[config.mk]
export PLATFORM = asap7
export DESIGN_NAME = apb_slave_regfile
export DESIGN_NICKNAME = d
export VERILOG_FILES = /design/src/rtl/apb_slave_regfile.sv
export SDC_FILE = /design/constraint.sdc
export NUM_CORES = 1
export LEC_CHECK = 0
export BUFFER_PORTS_ARGS = -buffer_cell BUFx2_ASAP7_75t_R
export CAP_MARGIN = 0
export CORE_MARGIN = 2
export CORE_UTILIZATION = 40
export CORNER = TC
export DETAILED_ROUTE_END_ITERATION = 8
export GPL_TIMING_DRIVEN = 0
export PLACE_DENSITY_LB_ADDON = 0.15
export SLEW_MARGIN = 30
export SYNTH_ARGS = -nofsm -noshare
export SYNTH_HDL_FRONTEND = slang
export SYNTH_SLANG_ARGS = --single-unit
[constraint.sdc]
# times in ps, capacitances in fF
create_clock -name clk -period 300 [get_ports clk]
set_input_delay 60 -clock clk [delete_from_list [all_inputs] [get_ports clk]]
set_output_delay 60 -clock clk [all_outputs]
set_load 1 [all_outputs]
[src/rtl/apb_slave_regfile.sv]
// APB completer with a bank of read/write registers, a programmable
// number of wait states and an error response for unmapped addresses.
module apb_slave_regfile #(
    parameter int DATA_WD  = 8,
    parameter int ADDR_WD  = 8,
    parameter int REG_NUM  = 16,
    parameter int WAIT_CYC = 0
) (
    input  logic               clk,
    input  logic               rst_n,
    input  logic               psel,
    input  logic               penable,
    input  logic               pwrite,
    input  logic [ADDR_WD-1:0] paddr,
    input  logic [DATA_WD-1:0] pwdata,
    output logic [DATA_WD-1:0] prdata,
    output logic               pready,
    output logic               pslverr
);

    localparam int IDX_WD = (REG_NUM > 1) ? $clog2(REG_NUM) : 1;
    // One extra bit so REG_NUM == 2**ADDR_WD still compares correctly.
    localparam logic [ADDR_WD:0] REG_LIM  = (ADDR_WD + 1)'(REG_NUM);
    localparam logic [3:0]       CNT_INIT = 4'(WAIT_CYC);

    typedef enum logic {
        IDLE   = 1'b0,
        ACCESS = 1'b1
    } state_e;

    state_e             state_q, state_d;
    logic [3:0]         cnt_q, cnt_d;
    logic [DATA_WD-1:0] regs_q [REG_NUM];
    logic [DATA_WD-1:0] regs_d [REG_NUM];

    logic               setup;
    logic               hit;
    logic               ready;
    logic               wr_en;
    logic               rd_en;
    logic [IDX_WD-1:0]  idx;
    logic [DATA_WD-1:0] rd_data;

    assign setup = psel && !penable;
    assign hit   = {1'b0, paddr} < REG_LIM;
    assign idx   = paddr[IDX_WD-1:0];
    assign ready = (state_q == ACCESS) && psel && penable
                   && (cnt_q == 4'd0);
    assign wr_en = ready && pwrite && hit;
    assign rd_en = ready && !pwrite && hit;

    always_comb begin
        state_d = state_q;
        cnt_d   = cnt_q;
        unique case (state_q)
            IDLE: begin
                if (setup) begin
                    state_d = ACCESS;
                    cnt_d   = CNT_INIT;
                end
            end
            ACCESS: begin
                if (!psel || !penable) begin
                    if (setup) begin
                        state_d = ACCESS;
                        cnt_d   = CNT_INIT;
                    end else begin
                        state_d = IDLE;
                    end
                end else if (cnt_q != 4'd0) begin
                    cnt_d = cnt_q - 4'd1;
                end else begin
                    state_d = IDLE;
                end
            end
            default: begin
                state_d = IDLE;
            end
        endcase
    end

    always_comb begin
        regs_d = regs_q;
        if (wr_en) begin
            regs_d[idx] = pwdata;
        end
    end

    always_comb begin
        rd_data = '0;
        if (rd_en) begin
            rd_data = regs_q[idx];
        end
    end

    always_ff @(posedge clk) begin
        if (!rst_n) begin
            state_q <= IDLE;
            cnt_q   <= '0;
            for (int i = 0; i < REG_NUM; i++) begin
                regs_q[i] <= '0;
            end
        end else begin
            state_q <= state_d;
            cnt_q   <= cnt_d;
            regs_q  <= regs_d;
        end
    end

    assign pready  = ready;
    assign pslverr = ready && !hit;
    assign prdata  = rd_data;

endmodule

==> results of run 1 <==
Yosys cell counts:
library cell / instances
AND2x2: 3
AND3x1: 11
AND4x1: 2
AND5x1: 1
AO21x1: 1
AO221x1: 1
AOI21x1: 1
BUFx12f: 6
BUFx2: 59
BUFx3: 10
BUFx4: 6
BUFx4f: 3
BUFx6f: 7
DFFHQNx1: 133
INVx1: 141
NAND2x1: 70
NOR2x1: 1
NOR3x1: 16
OA211x2: 193
OA21x2: 2
OA33x2: 16
OAI22x1: 1
OR2x2: 1
OR3x1: 5
OR4x1: 130
OR4x2: 3
OR5x1: 1
layout make-up:
cell class                      instances  area [µm²]
Sequential cell                       133        38.8
Clock inverter                          8       0.816
Clock buffer                           24        5.55
Multi-Input combinational cell        459        52.4
Timing Repair Buffer                   54        6.91
Buffer                                 91        11.0
Fill cell                            1248         130
Inverter                              141        6.21
Tap cell                              118        3.44
through the flow:
step	instance area [µm²]	utilization (%)	power [mW]	std cells
final	125	49.0	1.30	1028
after global routing	125	49.0	1.32	1028
after CTS	118	46.0	1.29	1006
after detailed placement	109	42.8	0.649	971
after global placement	109	42.8	0.649	971
after floorplan	104	-	0.618	824
registers in the layout, indices dropped and copies added (netlist names):
name     cells
state_q      1
cnt_q        4
regs_q     128
worst max path at each step:
stage,start,endpoint,cells past startpoint
6_report,state_q$_SDFF_PN0_,prdata[7],5
5_1_grt,state_q$_SDFF_PN0_,prdata[7],5
4_1_cts,cnt_q[0]$_SDFFE_PN0P_,prdata[7],4
3_5_place_dp,paddr[0],prdata[4],8
3_3_place_gp,paddr[0],prdata[4],8
2_1_floorplan,paddr[0],prdata[7],6
power by group through the flow:
stage               Clock [mW]  Combinational (mW)  Sequential [mW]
floorplan                    0              0.0737            0.544
finish                   0.656               0.120            0.526
global placement             0               0.105            0.544
CTS                      0.656               0.107            0.527
global route             0.674               0.123            0.525
detailed placement           0               0.104            0.544
worst max-delay path, stage by stage (launching register included):
cell	delay, ps
DFFHQNx1	62
INVx2	15
AND5x2	35
AND4x2	52
AND3x1	36
BUFx3	21
what timing repair did:
item                                    CTS  global route
gates cloned                              0            15
setup buffers                             3             8
gates resized for setup                  28            97
endpoints found under the setup margin   57           138
pin swaps                                 7            31
metal layers:
layer	vias up	part of all wire [%]	GRT usage [%]
M4	60	12	3.17
M2	4914	40	22.5
M5	0	2.3	1.96
M7	-	0	0
M3	707	46	16.7
M1	3149	-	-
M6	0	0	0
cell usage in the layout, fill, tap and decap left out:
master | synthesis | routed
BUFx6f | 7 | 17
INVx1 | 141 | 138
OAI22x1 | 1 | 1
NOR2x1 | 1 | 1
OR4x2 | 3 | 3
INVx5 | 0 | 2
AO21x1 | 1 | 1
DFFHQNx1 | 133 | 133
BUFx3 | 10 | 19
OR4x1 | 130 | 130
AND4x2 | 0 | 1
AND4x1 | 2 | 1
BUFx24 | 0 | 4
OR5x2 | 0 | 1
NAND2x1 | 70 | 70
BUFx12f | 6 | 29
BUFx10 | 0 | 17
AND3x1 | 11 | 11
AOI21x1 | 1 | 1
OR3x1 | 5 | 5
OA211x2 | 193 | 193
BUFx4 | 6 | 7
BUFx4f | 3 | 5
INVx6 | 0 | 4
INVx2 | 0 | 3
OR2x2 | 1 | 1
AND5x2 | 0 | 1
NOR3x2 | 0 | 16
OA33x2 | 16 | 16
AND2x2 | 3 | 3
INVx3 | 0 | 2
AO221x1 | 1 | 1
BUFx2 | 59 | 71
OA21x2 | 2 | 2
cells by family (layout without fill, tap and decap cells):
logic type / count (synthesis) / in the layout / share of synthesized area (%)
and+or+nand+nor: 244 / 244 / 23.7
buffers and inverters: 232 / 318 / 14.4
AOI/OAI and AO/OA: 215 / 215 / 24.6
DFF: 133 / 133 / 37.4
==> summary.md, run 1 <==
| Metric | Value |
|---|---|
| Port Buffers | `29` |
| Worst hold slack | `6.66 ps` |
| Comb power frac | `9.2%` |
| Core Rows | `59` |
| Clock transition at path regs | `16 ps` |
| Max frequency | `2.71 GHz` |
| Worst Hold Path EP | `cnt_q[3]$_SDFFE_PN0P_` |
| DIE HEIGHT | `20.1 µm` |
| Post-Syn Area | `104 µm²` |
| Critical path class | `reg2out` |
| CTS root buffer | `BUFx4` |
| Post-layout min period | `369 ps` |
| Max capacitance violation total | `0` |
| Failing checks | `negative setup slack` |
| Worst Hold Class | `in2reg` |
| Library cells used by synthesis | `27` |
| Nets | `918` |
| Clock skew | `5.60 ps` |
| N_diodes | `0` |
| DR vias | `8830` |
| Hold path cells | `3` |
| CP Launch Type | `flop` |
| Max FO, Critical Path | `8` |
| Vias in the first global route | `7121` |
| Routed WL | `3.28 mm` |
| Sw Ratio | `24.7%` |
| Core Area | `255 µm²` |
| Max Slew Vio Count | `0` |
| M4 wire len | `394 µm` |
| Seq/Total Area, Yosys | `37.4%` |
| Lkg Pwr | `135 nW` |
| Clock Power Share | `50.3%` |
| H-tree depth | `4` |
| Flop pwr share | `40.4%` |
| Total grt overflow | `0` |
| Fin. Hold Viols | `0` |
| Total GRT Usage | `9.06%` |
| Pre-CTS setup slack | `-64.5 ps` |
| Die area | `404 µm²` |
| TritonCTS Buffers | `17` |
| Post-DRT Antenna Nets | `0` |
| PD cells | `10400 nW/µm²` |
| Worst reg-to-reg path cell count | `8` |
| Layout cell share with drive strength beyond 1 | `45.8%` |
| Sink Count | `133` |
| Worst IR Drop VDD | `4.67 mV` |
| Worst skew pair latency | `85 ps` |
| IO Pins | `31` |
| Setup TNS | `-1466 ps` |
| Yosys top cell by area | `DFFHQNx1` |
| Mean routed wirelength per cell | `3.19 µm` |
| Clock Tree Buf Depth | `2` |
| Avg Inst Size Synth | `0.126 µm²` |
| DRC | `0` |
| Slew margin rel. | `73.5%` |
| Worst-Margin Slew | `84.8 ps` |
| Top cells by area, synth | `DFFHQNx1 (37%), OA211x2 (22%), OR4x1 (13%), INVx1 (5.9%), NAND2x1 (5.9%)` |
| Worst flop-to-flop path endpoint | `regs_q[127]$_SDFFE_PN0P_` |
| Synth warn | `1` |
| Global-route wire length before repair | `4.50 mm` |
| Data required, critical path | `240 ps` |
| Worst R2R Setup Slack | `-18 ps` |
| Routability cong. | `0.589` |
| Switch Pwr | `322 µW` |
| Final WS setup | `-68.7 ps` |
| M2 WL | `1.30 mm` |
| Post-synthesis register bit count | `133` |
| Worst setup EP type | `output pin` |
| RSZ-0062 raised after global routing | `yes` |
| 1st-iter DRT viols | `281` |
| Pint | `980 µW` |
| M3 wire len | `1.52 mm` |
| Initial Util | `40.6%` |
| Hpwl dp | `2.21 mm` |
| Endpoints failing setup | `95` |
| Hold Startpoint | `psel` |
| Crit path arrival time | `309 ps` |
| TritonRoute pass-1 iters | `4` |
| CTS Hold Bufs | `0` |
| Die W | `20.1 µm` |
| Vias/cell | `8.59` |
| Reg2reg start | `cnt_q[0]$_SDFFE_PN0P_` |
| Status | `complete, but fails checks` |
| CTS tree | `built` |
| Pin count of the biggest net entering global routing | `17` |
| Top-area cell type share of the netlist area | `37.4%` |
| Period utilization | `123%` |
| Syn Inst Count | `824` |
| Net Count, Synth | `845` |
| P&R area growth vs syn | `20.5%` |
No activity file was read; power rests on OpenSTA's default activity.
==> run 2: changes to the inputs <==
- CORE_MARGIN: 2 -> 1.2
==> summary.md, run 2 (synthesis results as in run 1) <==
| Metric | Value |
|---|---|
| Status | `complete, but fails checks` |
| Failing checks | `negative setup slack` |
| CTS tree | `built` |
| Worst-Margin Slew | `86.0 ps (+1.25 ps)` |
| Post-Layout Inst Area | `122 µm² (-2.2%)` |
| Placed Area | `109 µm² (unchanged)` |
| Core Area | `255 µm² (unchanged)` |
| Top Registers | `regs_q: 128 flops, cnt_q: 4 flops, state_q: 1 flops` |
| Comb power frac | `8.8% (-0.4 points)` |
| Fillers | `1351 (+8.3%)` |
| IO Pins | `31 (unchanged)` |
| Data required, critical path | `240 ps (about the same)` |
| Multi-input gate area | `52.3 µm² (-0.17%)` |
| N_diodes | `0 (unchanged)` |
| Pin count of the biggest net entering global routing | `17 (unchanged)` |
| Crit path arrival time | `311 ps (+3 ps)` |
| Slowest-stage cell, CP | `DFFHQNx1` |
| Setup TNS | `-621 ps (+845 ps)` |
| Total GRT Usage | `10.7% (+1.7 points)` |
| Die area | `343 µm² (-15%)` |
| Worst-path cell chain | `INVx2 -> AND5x2 -> AND4x2 -> AND3x1 -> BUFx3` |
| Worst IR Drop VDD | `3.62 mV (-22%)` |
| RSZ-0062 raised after global routing | `yes` |
| Initial Util | `40.6% (unchanged)` |
| Total grt overflow | `0 (unchanged)` |
| CTS root buffer | `BUFx4` |
| 1st-iter DRT viols | `316 (+12%)` |
| Worst skew pair latency | `86 ps (about the same)` |
| Clock skew | `6.35 ps (+0.749 ps)` |
| Seq. cell area | `38.8 µm² (unchanged)` |
| Global-route wire length before repair | `4.45 mm (-1.3%)` |
| Final WS setup | `-71.4 ps (-2.74 ps)` |
| Vias/cell | `8.56 (-0.35%)` |
| Sink Count | `133 (unchanged)` |
| Sw Ratio | `23.2% (-1.5 points)` |
| Mean routed wirelength per cell | `3.12 µm (-2.4%)` |
| Lkg Pwr | `126 nW (-6.4%)` |
| Worst hold slack | `6.36 ps (-0.304 ps)` |
| Worst Hold Class | `in2reg` |
| P&R area growth vs syn | `17.9%` |
| Max frequency | `2.69 GHz (-0.74%)` |
| H-tree depth | `4 (unchanged)` |
| Slowest cell delay on critical path | `62 ps (about the same)` |
| Endpoints failing setup | `13 (-86%)` |
| Core Rows | `59 (unchanged)` |
| Post-DRT Antenna Nets | `0 (unchanged)` |
| Vias in the first global route | `7287 (+2.3%)` |
| Slew margin rel. | `73.1% (-0.39 points)` |
| Fin. Hold Viols | `0 (unchanged)` |
| Layout cell share with drive strength beyond 1 | `45.0% (-0.81 points)` |
| TritonCTS Buffers | `17 (unchanged)` |
| Pint | `1.01 mW (+3.1%)` |
| Top reg by flops | `regs_q` |
| Flop pwr share | `40.0% (-0.4 points)` |
| Commonest non-fill, non-tap cells in the layout | `OA211x2 (193), INVx1 (139), DFFHQNx1 (133), OR4x1 (130)` |
| Max FFs per register | `128 (unchanged)` |
| Clock Tree Buf Depth | `2 (unchanged)` |
| Most common cell after layout, fill and taps aside | `OA211x2` |
| PD cells | `10800 nW/µm² (+3.4%)` |
| DIE HEIGHT | `18.5 µm (-8.0%)` |
| DR vias | `8731 (-1.1%)` |
| Switch Pwr | `306 µW (-5.0%)` |
| Clock transition at path regs | `15 ps (about the same)` |
| DRC | `0 (unchanged)` |
| Cell family with most CP delay | `simple AND/OR/NAND/NOR gates` |
| Critical path class | `reg2out` |
| Clock Power Share | `51.2% (+0.9 points)` |
| Post-layout min period | `371 ps (+2.74 ps)` |
| Hpwl dp | `2.17 mm (-1.7%)` |
| Routability cong. | `0.583 (-0.95%)` |
| Worst Path Buf+Inv | `2 (unchanged)` |
| Port Buffers | `29 (unchanged)` |
| Routed WL | `3.18 mm (-3.2%)` |
| Worst setup EP type | `output pin` |
| CP Launch Type | `flop` |
| Max Slew Vio Count | `0 (unchanged)` |
| Nets | `911 (-0.76%)` |
| Max FO, Critical Path | `8 (unchanged)` |
| Max capacitance violation total | `0 (unchanged)` |
| TritonRoute pass-1 iters | `4 (unchanged)` |
| Period utilization | `124% (+0.91 points)` |
| Die W | `18.5 µm (-8.0%)` |
==> run 2: layer usage <==
layer	up-vias	share of wire [%]	wire length, µm	global-route usage [%]
M6	0	0	0	0
M2	4928	40	1280	26.1
M1	3136	-	-	-
M4	61	10	326	3.07
M5	0	1.8	57	2.12
M3	606	48	1520	21.0
M7	-	0	0	0
==> run 2: area by class of cell <==
class | count | share of cell area (%)
Multi-Input combinational cell | 459 | 42.8
Buffer | 91 | 8.61
Inverter | 141 | 5.06
Clock inverter | 4 | 0.322
Tap cell | 118 | 2.81
Sequential cell | 133 | 31.7
Clock buffer | 27 | 5.04
Timing Repair Buffer | 47 | 3.68
==> run 2: repair_timing <==
item,in CTS,in global routing
gates cloned,0,8
setup buffers,4,6
pin swaps,9,8
hold buffers,0,0
setup endpoints to repair,48,138
resized for setup,30,58
==> run 2: worst paths after layout <==
path	start	to	slack, ps	cells past startpoint
max	state_q$_SDFF_PN0_	prdata[7]	-71	5
min	psel	cnt_q[3]$_SDFFE_PN0P_	6	3
max reg2reg	cnt_q[3]$_SDFFE_PN0P_	regs_q[59]$_SDFFE_PN0P_	-0.2	6
min reg2reg	regs_q[56]$_SDFFE_PN0P_	regs_q[56]$_SDFFE_PN0P_	76	2
==> run 2: through the flow <==
stage          instances  total power, mW  worst slack (ps)  util [%]
2_1_floorplan        824            0.618              9.28         -
3_3_place_gp         971            0.649             -64.5      42.8
3_5_place_dp         971            0.649             -63.4      42.8
4_1_cts             1006             1.31             -68.9      46.1
5_1_grt             1020             1.34             -78.4      47.9
6_report            1020             1.32             -71.4      47.9
==> run 2: power groups by stage <==
| stage | Clock (mW) | Combinational (mW) | Sequential (mW) |
|---|---|---|---|
| after CTS | 0.675 | 0.107 | 0.527 |
| final | 0.674 | 0.115 | 0.527 |
| after detailed placement | 0 | 0.104 | 0.544 |
| after floorplan | 0 | 0.0737 | 0.544 |
| after global placement | 0 | 0.105 | 0.544 |
| after global routing | 0.692 | 0.118 | 0.526 |
==> run 2: worst register-to-register path: stages, from the launching register on <==
cell and delay [ps]:
DFFHQNx1 69, INVx1 39, OR4x1 48, BUFx6f 26, BUFx12f 31, NOR3x1 36, OA211x2 39
==> run 3: changes to the inputs <==
==> constraint.sdc (replaced) <==
# times in ps, capacitances in fF
create_clock -name clk -period 300 [get_ports clk]
set_input_delay 60 -clock clk [delete_from_list [all_inputs] [get_ports clk]]
set_output_delay 60 -clock clk [all_outputs]
set_load 10 [all_outputs]
==> summary.md, run 3 (synthesis results as in run 1) <==
| Metric | Value |
|---|---|
| Lkg Pwr | `137 nW (+8.7%)` |
| Total GRT Usage | `10.7% (about the same)` |
| Slowest-stage cell, CP | `DFFHQNx1` |
| P&R area growth vs syn | `21.2%` |
| TritonCTS Buffers | `17 (unchanged)` |
| Data required, critical path | `240 ps (about the same)` |
| M2 WL | `1.27 mm (-0.47%)` |
| DR vias | `8846 (+1.3%)` |
| Fin. Hold Viols | `0 (unchanged)` |
| H-tree depth | `4 (unchanged)` |
| Max Slew Vio Count | `0 (unchanged)` |
| Pin count of the biggest net entering global routing | `17 (unchanged)` |
| Worst reg-to-reg path cell count | `8 (+2)` |
| Nets | `918 (+0.77%)` |
| Pre-CTS setup slack | `-77.3 ps (-13.8 ps)` |
| Mean routed wirelength per cell | `3.14 µm (+0.85%)` |
| CP Launch Type | `flop` |
| Port Buffers | `29 (unchanged)` |
| Most common cell after layout, fill and taps aside | `OA211x2` |
| Final WS setup | `-82.8 ps (-11.4 ps)` |
| Global-route wire length before repair | `4.45 mm (about the same)` |
| PD cells | `9640 nW/µm² (-10%)` |
| Total grt overflow | `0 (unchanged)` |
| Die W | `18.5 µm (unchanged)` |
| Slew margin rel. | `73.5% (+0.44 points)` |
| Status | `complete, but fails checks` |
| 1st-iter DRT viols | `402 (+27%)` |
| Clock skew | `5.32 ps (-1.03 ps)` |
| Clock Tree Buf Depth | `2 (unchanged)` |
| N_diodes | `0 (unchanged)` |
| Slowest cell delay on critical path | `64 ps (+2 ps)` |
| Post-DRT Antenna Nets | `0 (unchanged)` |
| Critical path class | `reg2out` |
| CTS tree | `built` |
| Max capacitance violation total | `0 (unchanged)` |
| Die area | `343 µm² (unchanged)` |
| Hold Startpoint | `psel` |
| Commonest non-fill, non-tap cells in the layout | `OA211x2 (193), INVx1 (139), DFFHQNx1 (133), OR4x1 (130), NAND2x1 (70)` |
| Top Registers | `regs_q: 128 flops, cnt_q: 4 flops, state_q: 1 flops` |
| Routed WL | `3.23 mm (+1.4%)` |
| Worst-Margin Slew | `84.6 ps (-1.40 ps)` |
| Endpoints failing setup | `62 (+49)` |
| Worst hold slack | `8.82 ps (+2.46 ps)` |
| Failing checks | `negative setup slack` |
| Worst R2R Setup Slack | `-10 ps (-10 ps)` |
| Worst Hold Class | `in2reg` |
| IO Pins | `31 (unchanged)` |
| TritonRoute pass-1 iters | `6 (+2)` |
| Core Rows | `59 (unchanged)` |
| Initial Util | `40.6% (unchanged)` |
| Worst flop-to-flop path endpoint | `regs_q[127]$_SDFFE_PN0P_` |
| Worst setup EP type | `output pin` |
| CTS Hold Bufs | `0 (unchanged)` |
| Launch point of the worst path | `cnt_q[0]$_SDFFE_PN0P_` |
| Clock transition at path regs | `15 ps (about the same)` |
| M4 wire len | `381 µm (+17%)` |
| Max frequency | `2.61 GHz (-3.0%)` |
| Hold path cells | `3 (unchanged)` |
| DIE HEIGHT | `18.5 µm (unchanged)` |
| Layout cell share with drive strength beyond 1 | `46.5% (+1.5 points)` |
| Vias/cell | `8.62 (+0.72%)` |
| Hpwl dp | `2.15 mm (-1.1%)` |
| Worst skew pair latency | `84 ps (-2 ps)` |
| Max FO, Critical Path | `8 (unchanged)` |
| Worst IR Drop VDD | `5.38 mV (+49%)` |
| Routability cong. | `0.590 (+1.2%)` |
| Sink Count | `133 (unchanged)` |
| Fillers | `1307 (-3.3%)` |
| Max FFs per register | `128 (unchanged)` |
| CTS root buffer | `BUFx4` |
| Period utilization | `128% (+3.8 points)` |
| Crit path arrival time | `323 ps (+11 ps)` |
| Worst-path cell chain | `AND5x2 -> AND4x2 -> AND3x4 -> BUFx12f` |
| Post-layout min period | `383 ps (+11.4 ps)` |
| Reg2reg start | `cnt_q[1]$_SDFFE_PN0P_` |
| Top reg by flops | `regs_q` |
| RSZ-0062 raised after global routing | `yes` |
| DRC | `0 (unchanged)` |
| Worst Hold Path EP | `cnt_q[3]$_SDFFE_PN0P_` |
| Core Area | `255 µm² (unchanged)` |
| M3 wire len | `1.50 mm (-0.79%)` |
| Vias in the first global route | `7246 (-0.56%)` |
## run 3: cell count changes in the layout (fill, tap and decap cells not counted), moves of 3 or more
cell,previous run,this run
AND3x1,11,3
AND3x4,0,8
BUFx12f,15,33
BUFx2,70,67
BUFx24,4,1
BUFx3,22,19
BUFx6f,19,16
## run 3: worst max-delay path by stage
stage               depth (start not counted)        end
floorplan                                   6  prdata[0]
global placement                            8  prdata[5]
detailed placement                          8  prdata[6]
CTS                                         5  prdata[7]
global route                                5  prdata[5]
finish                                      4  prdata[5]
## run 3: timing repair
item / CTS / global route
resized for setup: 68 / 77
pin swaps: 9 / 21
gates cloned: 0 / 14
endpoints found under the setup margin: 49 / 138
setup buffers: 4 / 7
## run 3: cell type report
class	count	area, µm²	area share, %
sequential	133	38.8	30.8
multi-input combinational	459	53.4	42.4
inverter	141	6.20	4.92
clock inverter	4	0.350	0.278
tap	118	3.44	2.73
clock buffer	26	5.00	3.97
timing repair buffer	54	7.77	6.18
buffer	91	10.9	8.69
## run 3: per-layer routing
layer  track usage, %  vias up  part of all wire (%)
M7                  0        -                     0
M6                  0        0                     0
M5               2.04        0                   2.0
M4               3.42       69                    12
M3               20.2      723                    47
M2               26.8     4906                    39
M1                  -     3148                     -
## run 3: critical path, delay by kind of cell (launching register included)
family,cells,cell delay [ps]
and+or+nand+nor,3,146
DFF,1,64
buffers and inverters,1,21
## run 3: power by group
group	leakage [nW]	switching [mW]	internal [mW]
combinational	100	0.0751	0.0463
clock	7.79	0.217	0.346
sequential	29.1	0.000233	0.527
## run 3: metrics by stage
step | std cells | util [%] | setup TNS [ps] | power, mW | instance area [µm²]
final | 1026 | 49.3 | -883 | 1.21 | 126
after global routing | 1026 | 49.3 | -1462 | 1.24 | 126
after CTS | 1005 | 46.7 | -692 | 1.20 | 119
after detailed placement | 971 | 42.9 | -3808 | 0.649 | 110
after global placement | 971 | 42.9 | -3857 | 0.650 | 110
after floorplan | 824 | - | -0.692 | 0.619 | 104
